==> src/rtl/lsu_ctrl.sv <==
// lsu_ctrl: RV32 load/store unit controller. Accepts one request at a time,
// steers store lanes / byte enables onto a single word-wide memory port,
// optionally splits misaligned accesses into two word beats, and returns
// an extended load result with a one-cycle completion pulse.
module lsu_ctrl #(
    parameter int READ_LATENCY   = 1,
    parameter bit MISALIGN_SPLIT = 1'b1
) (
    input  logic        clk,
    input  logic        rst,
    input  logic        req_valid,
    output logic        req_ready,
    input  logic        req_we,
    input  logic [2:0]  req_funct3,
    input  logic [31:0] req_addr,
    input  logic [31:0] req_wdata,
    output logic        mem_en,
    output logic [3:0]  mem_we,
    output logic [31:0] mem_addr,
    output logic [31:0] mem_wdata,
    input  logic [31:0] mem_rdata,
    output logic        resp_valid,
    output logic [31:0] resp_rdata,
    output logic        resp_misaligned,
    output logic        resp_illegal
);

    typedef enum logic [2:0] {
        IDLE, BEAT0, WAIT0, BEAT1, WAIT1, RESP
    } state_t;

    state_t      state_q, state_d;
    logic [2:0]  cnt_q, cnt_d;
    logic [31:0] rd_lo_q, rd_lo_d;
    logic [31:0] rd_hi_q, rd_hi_d;

    // captured request
    logic        we_q;
    logic [2:0]  f3_q;
    logic [1:0]  off_q;
    logic [29:0] base_q;
    logic [63:0] wlanes_q;
    logic [7:0]  wmask_q;
    logic        split_q;
    logic        ill_q;
    logic        mis_q;
    logic        err_q;

    // request decode, evaluated on the incoming fields
    logic       acc;
    logic       ill_c;
    logic       mis_c;
    logic       err_c;
    logic [3:0] size_m;

    assign acc   = req_valid & req_ready;
    assign ill_c = (req_funct3 == 3'b011) || (req_funct3[2:1] == 2'b11) ||
                   (req_we && req_funct3[2]);
    // only legal codes reach here, so funct3[1:0] is the size
    assign mis_c = !ill_c &&
                   ((req_funct3[1:0] == 2'b01 && req_addr[1:0] == 2'b11) ||
                    (req_funct3[1:0] == 2'b10 && req_addr[1:0] != 2'b00));
    assign err_c = ill_c || (mis_c && !MISALIGN_SPLIT);

    // size mask per funct3 width
    always_comb begin
        case (req_funct3[1:0])
            2'b00:   size_m = 4'b0001;
            2'b01:   size_m = 4'b0011;
            default: size_m = 4'b1111;
        endcase
    end

    // load result: {beat1, beat0} shifted down by the byte offset, then extended
    logic [31:0] ld_word;
    logic [31:0] ld_ext;
    assign ld_word = 32'({rd_hi_q, rd_lo_q} >> {off_q, 3'b000});

    always_comb begin
        case (f3_q)
            3'b000:  ld_ext = {{24{ld_word[7]}}, ld_word[7:0]};
            3'b001:  ld_ext = {{16{ld_word[15]}}, ld_word[15:0]};
            3'b100:  ld_ext = {24'b0, ld_word[7:0]};
            3'b101:  ld_ext = {16'b0, ld_word[15:0]};
            default: ld_ext = ld_word;
        endcase
    end

    // state, wait counter and read-data capture registers
    always_ff @(posedge clk) begin
        if (rst) begin
            state_q <= IDLE;
            cnt_q   <= '0;
            rd_lo_q <= '0;
            rd_hi_q <= '0;
        end else begin
            state_q <= state_d;
            cnt_q   <= cnt_d;
            rd_lo_q <= rd_lo_d;
            rd_hi_q <= rd_hi_d;
        end
    end

    // request capture at acceptance; lanes and enables are pre-steered here
    always_ff @(posedge clk) begin
        if (rst) begin
            we_q     <= 1'b0;
            f3_q     <= '0;
            off_q    <= '0;
            base_q   <= '0;
            wlanes_q <= '0;
            wmask_q  <= '0;
            split_q  <= 1'b0;
            ill_q    <= 1'b0;
            mis_q    <= 1'b0;
            err_q    <= 1'b0;
        end else if (acc) begin
            we_q     <= req_we;
            f3_q     <= req_funct3;
            off_q    <= req_addr[1:0];
            base_q   <= req_addr[31:2];
            wlanes_q <= {32'b0, req_wdata} << {req_addr[1:0], 3'b000};
            wmask_q  <= 8'({4'b0, size_m} << req_addr[1:0]);
            split_q  <= mis_c && MISALIGN_SPLIT;
            ill_q    <= ill_c;
            mis_q    <= mis_c;
            err_q    <= err_c;
        end
    end

    // next-state and outputs; memory fields stay 0 outside beat cycles
    always_comb begin
        state_d         = state_q;
        cnt_d           = cnt_q;
        rd_lo_d         = rd_lo_q;
        rd_hi_d         = rd_hi_q;
        req_ready       = 1'b0;
        mem_en          = 1'b0;
        mem_we          = '0;
        mem_addr        = '0;
        mem_wdata       = '0;
        resp_valid      = 1'b0;
        resp_rdata      = '0;
        resp_misaligned = 1'b0;
        resp_illegal    = 1'b0;
        case (state_q)
            IDLE: begin
                req_ready = 1'b1;
                if (req_valid) state_d = err_c ? RESP : BEAT0;
            end
            BEAT0: begin
                mem_en   = 1'b1;
                mem_addr = {base_q, 2'b00};
                if (we_q) begin
                    mem_we    = wmask_q[3:0];
                    mem_wdata = wlanes_q[31:0];
                    state_d   = split_q ? BEAT1 : RESP;
                end else begin
                    cnt_d   = 3'd1;
                    state_d = WAIT0;
                end
            end
            WAIT0: begin
                if (cnt_q == 3'(READ_LATENCY)) begin
                    rd_lo_d = mem_rdata;
                    state_d = split_q ? BEAT1 : RESP;
                end else begin
                    cnt_d = cnt_q + 3'd1;
                end
            end
            BEAT1: begin
                mem_en   = 1'b1;
                mem_addr = {base_q + 30'd1, 2'b00};
                if (we_q) begin
                    mem_we    = wmask_q[7:4];
                    mem_wdata = wlanes_q[63:32];
                    state_d   = RESP;
                end else begin
                    cnt_d   = 3'd1;
                    state_d = WAIT1;
                end
            end
            WAIT1: begin
                if (cnt_q == 3'(READ_LATENCY)) begin
                    rd_hi_d = mem_rdata;
                    state_d = RESP;
                end else begin
                    cnt_d = cnt_q + 3'd1;
                end
            end
            RESP: begin
                resp_valid      = 1'b1;
                resp_illegal    = ill_q;
                resp_misaligned = mis_q && !ill_q && !MISALIGN_SPLIT;
                if (!we_q && !err_q) resp_rdata = ld_ext;
                state_d = IDLE;
            end
            default: state_d = IDLE;
        endcase
        // reset cycles present a quiet, not-ready interface
        if (rst) begin
            req_ready       = 1'b0;
            mem_en          = 1'b0;
            mem_we          = '0;
            mem_addr        = '0;
            mem_wdata       = '0;
            resp_valid      = 1'b0;
            resp_rdata      = '0;
            resp_misaligned = 1'b0;
            resp_illegal    = 1'b0;
        end
    end

endmodule

==> config.mk <==
export PLATFORM = asap7
export DESIGN_NAME = lsu_ctrl
export DESIGN_NICKNAME = d
export VERILOG_FILES = /design/src/rtl/lsu_ctrl.sv
export SDC_FILE = /design/constraint.sdc
export NUM_CORES = 1
export LEC_CHECK = 0
export ABC_CLOCK_PERIOD_IN_PS = 420
export BUFFER_PORTS_ARGS = -buffer_cell BUFx2_ASAP7_75t_R
export CAP_MARGIN = 10
export CORE_MARGIN = 1
export CORE_UTILIZATION = 45
export CORNER = TC
export CTS_CLUSTER_SIZE = 25
export DETAILED_ROUTE_END_ITERATION = 6
export PLACE_DENSITY = 0.71
export SLEW_MARGIN = 40
export SYNTH_ARGS = -nofsm -noshare
export SYNTH_HDL_FRONTEND = slang
export SYNTH_SLANG_ARGS = --single-unit
==> constraint.sdc <==
# times in ps, capacitances in fF
create_clock -name clk -period 420 [get_ports clk]
set_clock_uncertainty 10 [all_clocks]
set_input_delay 0 -clock clk [delete_from_list [all_inputs] [get_ports clk]]
set_output_delay 0 -clock clk [all_outputs]
set_load 3 [all_outputs]
==> flow_metrics.env, run 1 <==
export IMPL_outcome="finished with violations"
export IMPL_violations_in_the_final_reports="setup timing"
export IMPL_layout_min_cycle_time_ps=424.4
export IMPL_clk_transition_reported_paths_ps=19
export IMPL_route_final_wire_length_mm=4.123
export IMPL_syn_instance_count=1144
export IMPL_drt_initial_drc_count=430
export IMPL_fp_dieW_um=19.60
export IMPL_grt_start_max_net_pins=103
export IMPL_hold_viol=0
export IMPL_total_number_of_nets_in_the_final_design=1899
export IMPL_yosys_cell_count_top_type="OA211x2_ASAP7_75t_R"
export IMPL_via_per_inst=7.089
export IMPL_gp_congestion=0.5637
export IMPL_postSynthAreaPerCell_um2=0.1218
export IMPL_slew_headroom_pct=56.27
export IMPL_diode_count=0
export IMPL_worst_hold_path_type="in -> reg"
export IMPL_async_reset_ff_share_pct=0
export IMPL_worst_ep_required_time_ps=410
export IMPL_cts_sinks=163
export IMPL_final_min_period_over_clock_period_pct=101.0
export IMPL_drcViolationCount=0
export IMPL_start_kind="register"
export IMPL_syn_to_final_growth_pct=42.16
export IMPL_reg2reg_slack_ps=31
export IMPL_power_leakage_nw=202.0
export IMPL_synth_comb_area_leader="compound AO/OA/AOI/OAI gates"
export IMPL_post_synth_most_frequent_cells="OA211x2_ASAP7_75t_R (172), NAND2x1_ASAP7_75t_R (164), DFFHQNx1_ASAP7_75t_R (163), OA21x2_ASAP7_75t_R (112), BUFx2_ASAP7_75t_R (104)"
export IMPL_ant_nets=0
export IMPL_fillers=1482
export IMPL_drtPass1Iterations=4
export IMPL_powerDensity_nw_per_um2=9679
export IMPL_worst_path_setup_slack_after_routing_ps=-4.391
export IMPL_final_util_pct=65.33
export IMPL_sequential_cell_area_um2=47.57
export IMPL_gr_usage_total_pct=11.23
export IMPL_worst_slew_pin_transition_ps=139.9
export IMPL_start_util_pct=45.95
export IMPL_worst_r2r_cell_count=10
export IMPL_report_final_setup_viol=3
export IMPL_max_cap_violations=0
export IMPL_synthXorXnorAreaFrac_pct=1.036
export IMPL_port_buffers=204
export IMPL_timing_critical_path_to_type="output port"
export IMPL_worst_ep_arrival_time_ps=414
export IMPL_whs_path_depth=6
export IMPL_synthAdderAreaFrac_pct=0
export IMPL_criticalPathCategory="reg -> out"
export IMPL_ys_dominant_reg_cell="DFFHQNx1_ASAP7_75t_R"
export IMPL_slew_viol_final=0
export IMPL_dp_final_hpwl_mm=2.373
export IMPL_cts_tree="done"
export IMPL_crit_path_max_fanout=6
export IMPL_seq_area_frac_synth_pct=34.11
export IMPL_ctsLongestPathBuffers=2
export IMPL_synth_seq_cells=163
export IMPL_h_tree_lvl_count=4
export IMPL_highest_attainable_clock_frequency_mhz=2356
export IMPL_netlist_area_leader_share_pct=34.11
export IMPL_core_area_um2=303.3
export IMPL_placement_rows=64
export IMPL_die_area_um2=384.0
export IMPL_fin_worst_hold_slack_ps=4.053
export IMPL_io_pins=208
export IMPL_die_y_um=19.60
export IMPL_cts_root_buffer="BUFx4_ASAP7_75t_R"
export IMPL_yosys_warnings=1
export IMPL_wire_per_inst_um=2.129
export IMPL_numCtsBuffers=17
export IMPL_syn_cell_area_um2=139.4
export IMPL_multi_input_area_um2=80.44
export IMPL_power_ir_vdd_worst_mv=3.651
export IMPL_grt_first_pass_wirelength_mm=5.633
export IMPL_vias_in_the_first_global_route=11360
export IMPL_clk_latency_ps=87
export IMPL_grt_overflow=0
export IMPL_via_count=13730
export IMPL_synth_largest_area_cell="DFFHQNx1_ASAP7_75t_R"
export IMPL_totalNegativeSetupSlack_ps=-5.112
export IMPL_layout_drive_gt1_share_pct=62.91
export IMPL_compound_gate_fraction_of_synth_area_pct=33.51
export IMPL_synthDistinctLibCells=28
export IMPL_yosys_area_share_simple_pct=23.08
export IMPL_cell_types_occupying_the_most_area_after_synthesis="DFFHQNx1_ASAP7_75t_R (34%), OA211x2_ASAP7_75t_R (14%), NAND2x1_ASAP7_75t_R (10%)"
[cell families after synthesis]
logic type             count (synthesis)
buffers and inverters                191
flip-flops                           163
AO/OA/AOI/OAI                        418
other                                  1
AND/OR/NAND/NOR                      362
XOR/XNOR                               9
[worst max-delay path, cell delays in order (launching register included)]
cell and delay (ps):
DFFHQNx1_ASAP7_75t_R 71, OR5x1_ASAP7_75t_R 56, OR4x2_ASAP7_75t_R 62, BUFx6f_ASAP7_75t_R 26, OR3x1_ASAP7_75t_R 41, NAND2x1_ASAP7_75t_R 16
AND3x1_ASAP7_75t_R 27, BUFx2_ASAP7_75t_R 25
[timing repair]
| action | CTS | global route |
|---|---|---|
| setup endpoints to repair | 37 | 50 |
| hold buffers | 288 | 194 |
| cloned | 0 | 1 |
| gates resized for setup | 6 | 7 |
| setup buffers | 9 | 20 |
| endpoints found under the hold margin | 158 | 104 |
| pin swaps | 3 | 9 |
[registers in the layout, summed over array words and instances (netlist names), 2 cells and up]
signal and flops:
cnt_q 3, base_q 30, rd_hi_q 24, off_q 2, wmask_q 7, state_q 3
rd_lo_q 32, f3_q 3, wlanes_q 56
[metal layers]
metal  share of wire [%]  vias up  track usage, %  wire (um)
M7                     0        -               0          0
M2                    34     7241           24.97       1386
M4                    10      168           3.428        425
M6                     0        0               0          0
M3                    52     1009           23.10       2147
M1                     -     5314               -          -
M5                   4.0        0           3.039        164
[final cells by class]
type | count | area share, %
Tie cell | 3 | 0.06623
Clock buffer | 19 | 2.024
Tap cell | 128 | 1.884
Timing Repair Buffer | 736 | 28.10
Inverter | 85 | 1.899
Sequential cell | 163 | 24.01
Clock inverter | 13 | 1.413
Multi-Input combinational cell | 790 | 40.60
[where the power goes]
| group | leakage [nW] | total, mW | switching [mW] | internal, mW |
|---|---|---|---|---|
| sequential | 36.4 | 0.710 | 0.0958 | 0.615 |
| clock | 8.05 | 0.438 | 0.215 | 0.223 |
| combinational | 158 | 0.769 | 0.363 | 0.405 |
| total | 202 | 1.92 | 0.674 | 1.24 |
[layout by cell type (no fill, tap or decap), types with 3 or more instances in the layout]
master / n
AND2x2_ASAP7_75t_R: 59
AND3x1_ASAP7_75t_R: 39
AO21x1_ASAP7_75t_R: 46
AO221x1_ASAP7_75t_R: 17
AO22x1_ASAP7_75t_R: 17
AOI21x1_ASAP7_75t_R: 12
BUFx10_ASAP7_75t_R: 17
BUFx2_ASAP7_75t_R: 682
BUFx3_ASAP7_75t_R: 37
BUFx4_ASAP7_75t_R: 3
BUFx6f_ASAP7_75t_R: 12
CKINVDCx5p33_ASAP7_75t_R: 4
DFFHQNx1_ASAP7_75t_R: 160
DFFHQNx2_ASAP7_75t_R: 3
INVx1_ASAP7_75t_R: 82
INVx2_ASAP7_75t_R: 3
INVx6_ASAP7_75t_R: 3
NAND2x1_ASAP7_75t_R: 164
NOR2x1_ASAP7_75t_R: 44
OA211x2_ASAP7_75t_R: 172
OA21x2_ASAP7_75t_R: 112
OAI21x1_ASAP7_75t_R: 38
OR2x2_ASAP7_75t_R: 9
OR3x1_ASAP7_75t_R: 24
OR4x1_ASAP7_75t_R: 12
OR5x1_ASAP7_75t_R: 5
TIELOx1_ASAP7_75t_R: 3
XNOR2x2_ASAP7_75t_R: 4
XOR2x2_ASAP7_75t_R: 5
[final timing paths]
check | endpoint | startpoint
hold / removal | rd_hi_q[23] | mem_rdata[23]
setup reg to reg | wlanes_q[8] | state_q[1]
setup / recovery | mem_addr[17] | base_q[8]
hold reg to reg | wmask_q[4] | wmask_q[4]
[stage by stage]
step | setup slack, ps | cell area (um2) | cells | total power [mW]
2_1_floorplan | 90.99 | 139.4 | 1146 | 1.244
3_3_place_gp | 52.69 | 152.5 | 1391 | 1.315
3_5_place_dp | 48.66 | 152.5 | 1391 | 1.319
4_1_cts | 0.2312 | 181.3 | 1720 | 1.824
5_1_grt | -12.83 | 198.1 | 1937 | 1.966
6_report | -4.391 | 198.1 | 1937 | 1.918
Power figures use the tool's default switching activity.
==> inputs of run 2 (changes only) <==
- TNS_END_PERCENT: default -> 20
==> run 2 against run 1 <==
  * The flow still finishes with violations (setup timing)
  * Sequential cell count unchanged
  * Combinational power about the same
  * First-iteration DRC count rose by 6.7%
  * Largest power group unchanged
  * Clock-buffer cell count did not move
  * Register-to-register slack about the same
  * Die area stayed put
  * Critical endpoint is now mem_addr[23]
  * Routed wire length grew 0.44%
  * Core utilization decreased by 0.058 points
==> flow_metrics.env, run 2 (same netlist as run 1, synthesis figures left out) <==
export IMPL_report_final_setup_viol=3
export IMPL_p_int_mw=1.244
export IMPL_fillers=1492
export IMPL_grt_setup_unrepaired="yes"
export IMPL_net_switching_power_uw=675.2
export IMPL_p_clk_share_pct=22.8
export IMPL_p_seq_share_pct=37.0
export IMPL_clk_transition_reported_paths_ps=19
export IMPL_ant_nets=0
export IMPL_slew_headroom_pct=43.53
export IMPL_layout_drive_gt1_share_pct=62.87
export IMPL_drt_initial_drc_count=459
export IMPL_io_pins=208
export IMPL_wire_per_inst_um=2.140
export IMPL_timing_critical_path_to_type="output port"
export IMPL_place_area_um2=152.5
export IMPL_die_y_um=19.60
export IMPL_crit_path_max_fanout=6
export IMPL_final_instance_count_excl_fill=1935
export IMPL_total_number_of_nets_in_the_final_design=1897
export IMPL_via_per_inst=7.175
export IMPL_grt_overflow=0
export IMPL_worst_ep_required_time_ps=410
export IMPL_worst_hold_path_type="in -> reg"
export IMPL_largest_register="wlanes_q"
export IMPL_numCtsBuffers=17
export IMPL_multi_input_area_um2=80.44
export IMPL_powerDensity_nw_per_um2=9698
export IMPL_fin_area_um2=197.9
export IMPL_gp_congestion=0.5637
export IMPL_start_kind="register"
export IMPL_fin_worst_hold_slack_ps=3.890
export IMPL_grt_first_pass_wirelength_mm=5.633
export IMPL_drtPass1Iterations=4
export IMPL_h_tree_lvl_count=4
export IMPL_port_buffers=204
export IMPL_cp_slowest_stage_delay_ps=71
export IMPL_placement_rows=64
export IMPL_power_ir_vdd_worst_mv=3.655
export IMPL_gr_usage_total_pct=11.23
export IMPL_cts_tree="done"
export IMPL_diode_count=0
export IMPL_cts_sinks=163
export IMPL_core_area_um2=303.3
export IMPL_syn_to_final_growth_pct=42.04
export IMPL_outcome="finished with violations"
export IMPL_highest_attainable_clock_frequency_mhz=2363
export IMPL_drcViolationCount=0
export IMPL_vias_in_the_first_global_route=11360
export IMPL_grt_start_max_net_pins=103
export IMPL_fp_dieW_um=19.60
export IMPL_dp_cells=1391
export IMPL_worst_slew_pin_transition_ps=180.7
export IMPL_hold_viol=0
export IMPL_max_cap_violations=0
export IMPL_cts_root_buffer="BUFx4_ASAP7_75t_R"
export IMPL_die_area_um2=384.0
export IMPL_layout_cells_most_common_list="BUFx2_ASAP7_75t_R (682), OA211x2_ASAP7_75t_R (172), NAND2x1_ASAP7_75t_R (164)"
export IMPL_via_count=13880
export IMPL_final_common_cell="BUFx2_ASAP7_75t_R"
export IMPL_final_util_pct=65.27
export IMPL_violations_in_the_final_reports="setup timing"
export IMPL_worst_path_setup_slack_after_routing_ps=-3.122
export IMPL_clk_latency_ps=87
export IMPL_sequential_cell_area_um2=47.57
export IMPL_dp_final_hpwl_mm=2.373
export IMPL_route_final_wire_length_mm=4.141
export IMPL_slew_viol_final=0
export IMPL_max_reg_flops=56
export IMPL_ctsLongestPathBuffers=2
export IMPL_largest_registers_ranked_by_flip_flop_count="wlanes_q x56, rd_lo_q x32, base_q x30"
export IMPL_worst_ep_arrival_time_ps=413
export IMPL_final_min_period_over_clock_period_pct=100.7
export IMPL_layout_min_cycle_time_ps=423.1
export IMPL_criticalPathCategory="reg -> out"
export IMPL_comb_power_share_pct=40.2
export IMPL_start_util_pct=45.95
export IMPL_totalNegativeSetupSlack_ps=-4.381
export IMPL_power_leakage_nw=201.6
export IMPL_critical_path_cell_with_the_highest_stage_delay="DFFHQNx1_ASAP7_75t_R"
export IMPL_cp_cell_sequence="OR5x1 > OR4x2 > BUFx6f > OR4x1 > NAND2x1 > OA211x2 > BUFx3"
export IMPL_p_sw_share_pct=35.17
## run 2: final timing paths
kind / startpoint / endpoint / slack, ps / cells past startpoint
worst max register to register: state_q[1] / wlanes_q[8] / 33 / 10
worst min register to register: wmask_q[4] / wmask_q[4] / 60 / 2
worst min-delay path: mem_rdata[23] / rd_hi_q[23] / 4 / 6
worst max-delay path: base_q[8] / mem_addr[23] / -3 / 7
## run 2: area by class of cell
| class | count | area share, % |
|---|---|---|
| multi-input combinational | 790 | 40.64 |
| sequential | 163 | 24.04 |
| tap | 128 | 1.886 |
| timing repair buffer | 734 | 28.03 |
| clock inverter | 13 | 1.414 |
| tie | 3 | 0.06629 |
| inverter | 85 | 1.900 |
| clock buffer | 19 | 2.026 |
## run 2: worst max-delay path: cells and delay by family (launching register included)
kind,cells,cell delay [ps]
and+or+nand+nor,4,177
buffers and inverters,2,46
AOI/OAI and AO/OA,1,30
DFF,1,71
## run 2: power by group through the flow
stage	registers [mW]	clock network [mW]	logic, mW
finish	0.710	0.439	0.771
global placement	0.733	0	0.582
floorplan	0.710	0	0.534
CTS	0.712	0.439	0.673
global route	0.714	0.455	0.798
detailed placement	0.733	0	0.586
## run 2: layer usage
metal  global-route usage, %  routed length (um)
M2                     24.97                1380
M3                     23.10                2157
M4                     3.428                 434
M5                     3.039                 168
M6                         0                   0
M7                         0                   0
## run 2: stage by stage
| step | worst slack, ps | total power, mW |
|---|---|---|
| 2_1_floorplan | 90.99 | 1.244 |
| 3_3_place_gp | 52.69 | 1.315 |
| 3_5_place_dp | 48.66 | 1.319 |
| 4_1_cts | 0.2312 | 1.824 |
| 5_1_grt | -12.82 | 1.967 |
| 6_report | -3.122 | 1.920 |
## run 2: timing repair
item / in CTS / in global routing
hold buffers: 288 / 194
gates cloned: 0 / 1
pin swaps: 3 / 9
setup buffers: 9 / 18
endpoints found under the hold margin: 158 / 104
gates resized for setup: 6 / 7
endpoints found under the setup margin: 37 / 50
==> inputs of run 3 (changes only) <==
==> constraint.sdc (replaced) <==
# times in ps, capacitances in fF
create_clock -name clk -period 420 [get_ports clk]
set_clock_uncertainty 10 [all_clocks]
set_input_delay 42 -clock clk [delete_from_list [all_inputs] [get_ports clk]]
set_output_delay 42 -clock clk [all_outputs]
set_load 3 [all_outputs]
==> run 3 against run 2 <==
  * The run still ends with setup timing unresolved
  * Setup slack lost 24 ps
  * Clock-buffer cell count grew 5
  * Fmax shrank 5.4%
  * Clock power grew 9.6%
  * Critical path depth is the same
  * Critical path type unchanged
==> flow_metrics.env, run 3 (same netlist as run 1, synthesis figures left out) <==
export IMPL_critical_path_n_buffers_inverters=2
export IMPL_layout_cells_most_common_list="BUFx2_ASAP7_75t_R (369), OA211x2_ASAP7_75t_R (172), NAND2x1_ASAP7_75t_R (164)"
export IMPL_worst_hold_path_type="in -> reg"
export IMPL_route_final_wire_length_mm=3.577
export IMPL_timing_rr_start="state_q[1]"
export IMPL_clk_transition_reported_paths_ps=16
export IMPL_max_cap_violations=0
export IMPL_core_area_um2=303.3
export IMPL_die_y_um=19.60
export IMPL_worst_ep_arrival_time_ps=395
export IMPL_cp_depth=7
export IMPL_grt_overflow=0
export IMPL_crit_path_start="state_q[1]"
export IMPL_syn_to_final_growth_pct=26.10
export IMPL_fp_dieW_um=19.60
export IMPL_grt_first_pass_wirelength_mm=5.489
export IMPL_drt_initial_drc_count=323
export IMPL_drtPass1Iterations=4
export IMPL_outcome="finished with violations"
export IMPL_violations_in_the_final_reports="setup timing"
export IMPL_wire_per_inst_um=2.194
export IMPL_worst_r2r_cell_count=6
export IMPL_port_buffers=204
export IMPL_path_common_cell="BUFx6f_ASAP7_75t_R"
export IMPL_dp_final_hpwl_mm=2.416
export IMPL_largest_registers_ranked_by_flip_flop_count="wlanes_q x56, rd_lo_q x32, base_q x30"
export IMPL_h_tree_lvl_count=4
export IMPL_setup_worst_path_end="mem_addr[23]"
export IMPL_reg2reg_to="wlanes_q[20]"
export IMPL_clk_latency_ps=87
export IMPL_placement_rows=64
export IMPL_grt_start_max_net_pins=78
export IMPL_via_per_inst=7.321
export IMPL_max_reg_flops=56
export IMPL_cp_cell_sequence="OR5x1 > OR4x2 > BUFx6f > OR4x1 > NAND2x1 > OA211x2 > BUFx6f"
export IMPL_final_min_period_over_clock_period_pct=106.5
export IMPL_grt_setup_unrepaired="yes"
export IMPL_hold_viol=0
export IMPL_start_util_pct=45.95
export IMPL_timing_critical_path_to_type="output port"
export IMPL_power_leakage_nw=177.8
export IMPL_fin_worst_hold_slack_ps=4.439
export IMPL_routed_wl_m4_um=347
export IMPL_worst_slew_pin_transition_ps=154.3
export IMPL_numCtsBuffers=17
export IMPL_cp_slowest_stage_delay_ps=61
export IMPL_cts_root_buffer="BUFx4_ASAP7_75t_R"
export IMPL_gp_congestion=0.5706
export IMPL_gr_usage_total_pct=11.01
export IMPL_highest_attainable_clock_frequency_mhz=2236
export IMPL_m3_length_mm=1.796
export IMPL_diode_count=0
export IMPL_critical_path_cell_with_the_highest_stage_delay="DFFHQNx2_ASAP7_75t_R"
export IMPL_final_common_cell="BUFx2_ASAP7_75t_R"
export IMPL_reg2reg_slack_ps=66
export IMPL_powerDensity_nw_per_um2=10590
export IMPL_slew_headroom_pct=51.79
export IMPL_report_final_setup_viol=49
export IMPL_via_count=11930
export IMPL_crit_path_max_fanout=8
export IMPL_cts_tree="done"
export IMPL_vias_in_the_first_global_route=10920
export IMPL_criticalPathCategory="reg -> out"
export IMPL_slew_viol_final=0
export IMPL_final_instance_count_excl_fill=1630
export IMPL_power_ir_vdd_worst_mv=3.567
export IMPL_cts_sinks=163
export IMPL_drcViolationCount=0
export IMPL_fillers=1538
export IMPL_worst_path_setup_slack_after_routing_ps=-27.16
export IMPL_die_area_um2=384.0
export IMPL_layout_drive_gt1_share_pct=55.19
export IMPL_dp_cells=1399
export IMPL_routedLengthm2_mm=1.295
export IMPL_largest_register="wlanes_q"
export IMPL_total_number_of_nets_in_the_final_design=1592
export IMPL_post_layout_total_power_mw=1.861
export IMPL_top_cell_family_by_delay_on_the_critical_path="simple AND/OR/NAND/NOR gates"
export IMPL_io_pins=208
export IMPL_ctsLongestPathBuffers=2
export IMPL_ant_nets=0
export IMPL_layout_min_cycle_time_ps=447.2
export IMPL_worst_ep_required_time_ps=368
export IMPL_start_kind="register"
run 3: repair_timing:
item,CTS,global route
pin swaps,18,3
setup buffers,13,6
hold endpoints to repair,119,16
hold buffers,162,16
gates resized for setup,23,12
endpoints found under the setup margin,70,92
run 3: power breakdown:
part | total (mW) | internal (mW) | leakage (nW) | switching [mW]
clock network | 0.481 | 0.284 | 9.30 | 0.197
registers | 0.696 | 0.615 | 36.4 | 0.0807
logic | 0.684 | 0.341 | 132 | 0.343
run 3: final cells by class:
cell class	count	area [um2]	share of cell area [%]
clock inverters	8	1.050	0.5974
tie cells	3	0.1312	0.07467
flip-flops and latches	163	47.57	27.07
well taps	128	3.732	2.124
repair buffers	430	33.77	19.22
inverters	85	3.732	2.124
clock buffers	24	5.409	3.078
multi-input cells	789	80.34	45.71
run 3: worst min-delay path by stage:
stage	start	end	slack, ps	depth (start not counted)
after detailed placement	req_addr[17]	base_q[15]	59	2
after global routing	req_addr[28]	base_q[26]	-0.2	4
after floorplan	req_we	we_q	40	1
final	req_wdata[6]	wlanes_q[6]	4	4
after CTS	req_addr[5]	base_q[3]	0.08	4
after global placement	req_we	we_q	59	2
run 3: stage by stage:
step	area (um2)	util (%)	setup TNS, ps	setup WS [ps]
after floorplan	139.4	-	0	48.99
after detailed placement	153.0	50.47	0	42.66
after global placement	153.0	50.47	0	45.83
final	175.7	57.95	-678.0	-27.16
after CTS	173.1	57.07	-925.1	-28.60
after global routing	175.7	57.95	-1277	-37.17
run 3: tightest hold or removal path, stage by stage:
cell	delay, ps
BUFx2_ASAP7_75t_R	15
BUFx2_ASAP7_75t_R	20
AO22x1_ASAP7_75t_R	19
AND2x2_ASAP7_75t_R	18
run 3: routing by layer:
metal	part of all wire (%)	up-vias	global-route usage, %
M1	-	4698	-
M5	3.8	0	3.008
M3	50	755	22.78
M2	36	6346	24.51
M4	9.7	135	3.094
M7	0	-	0
M6	0	0	0
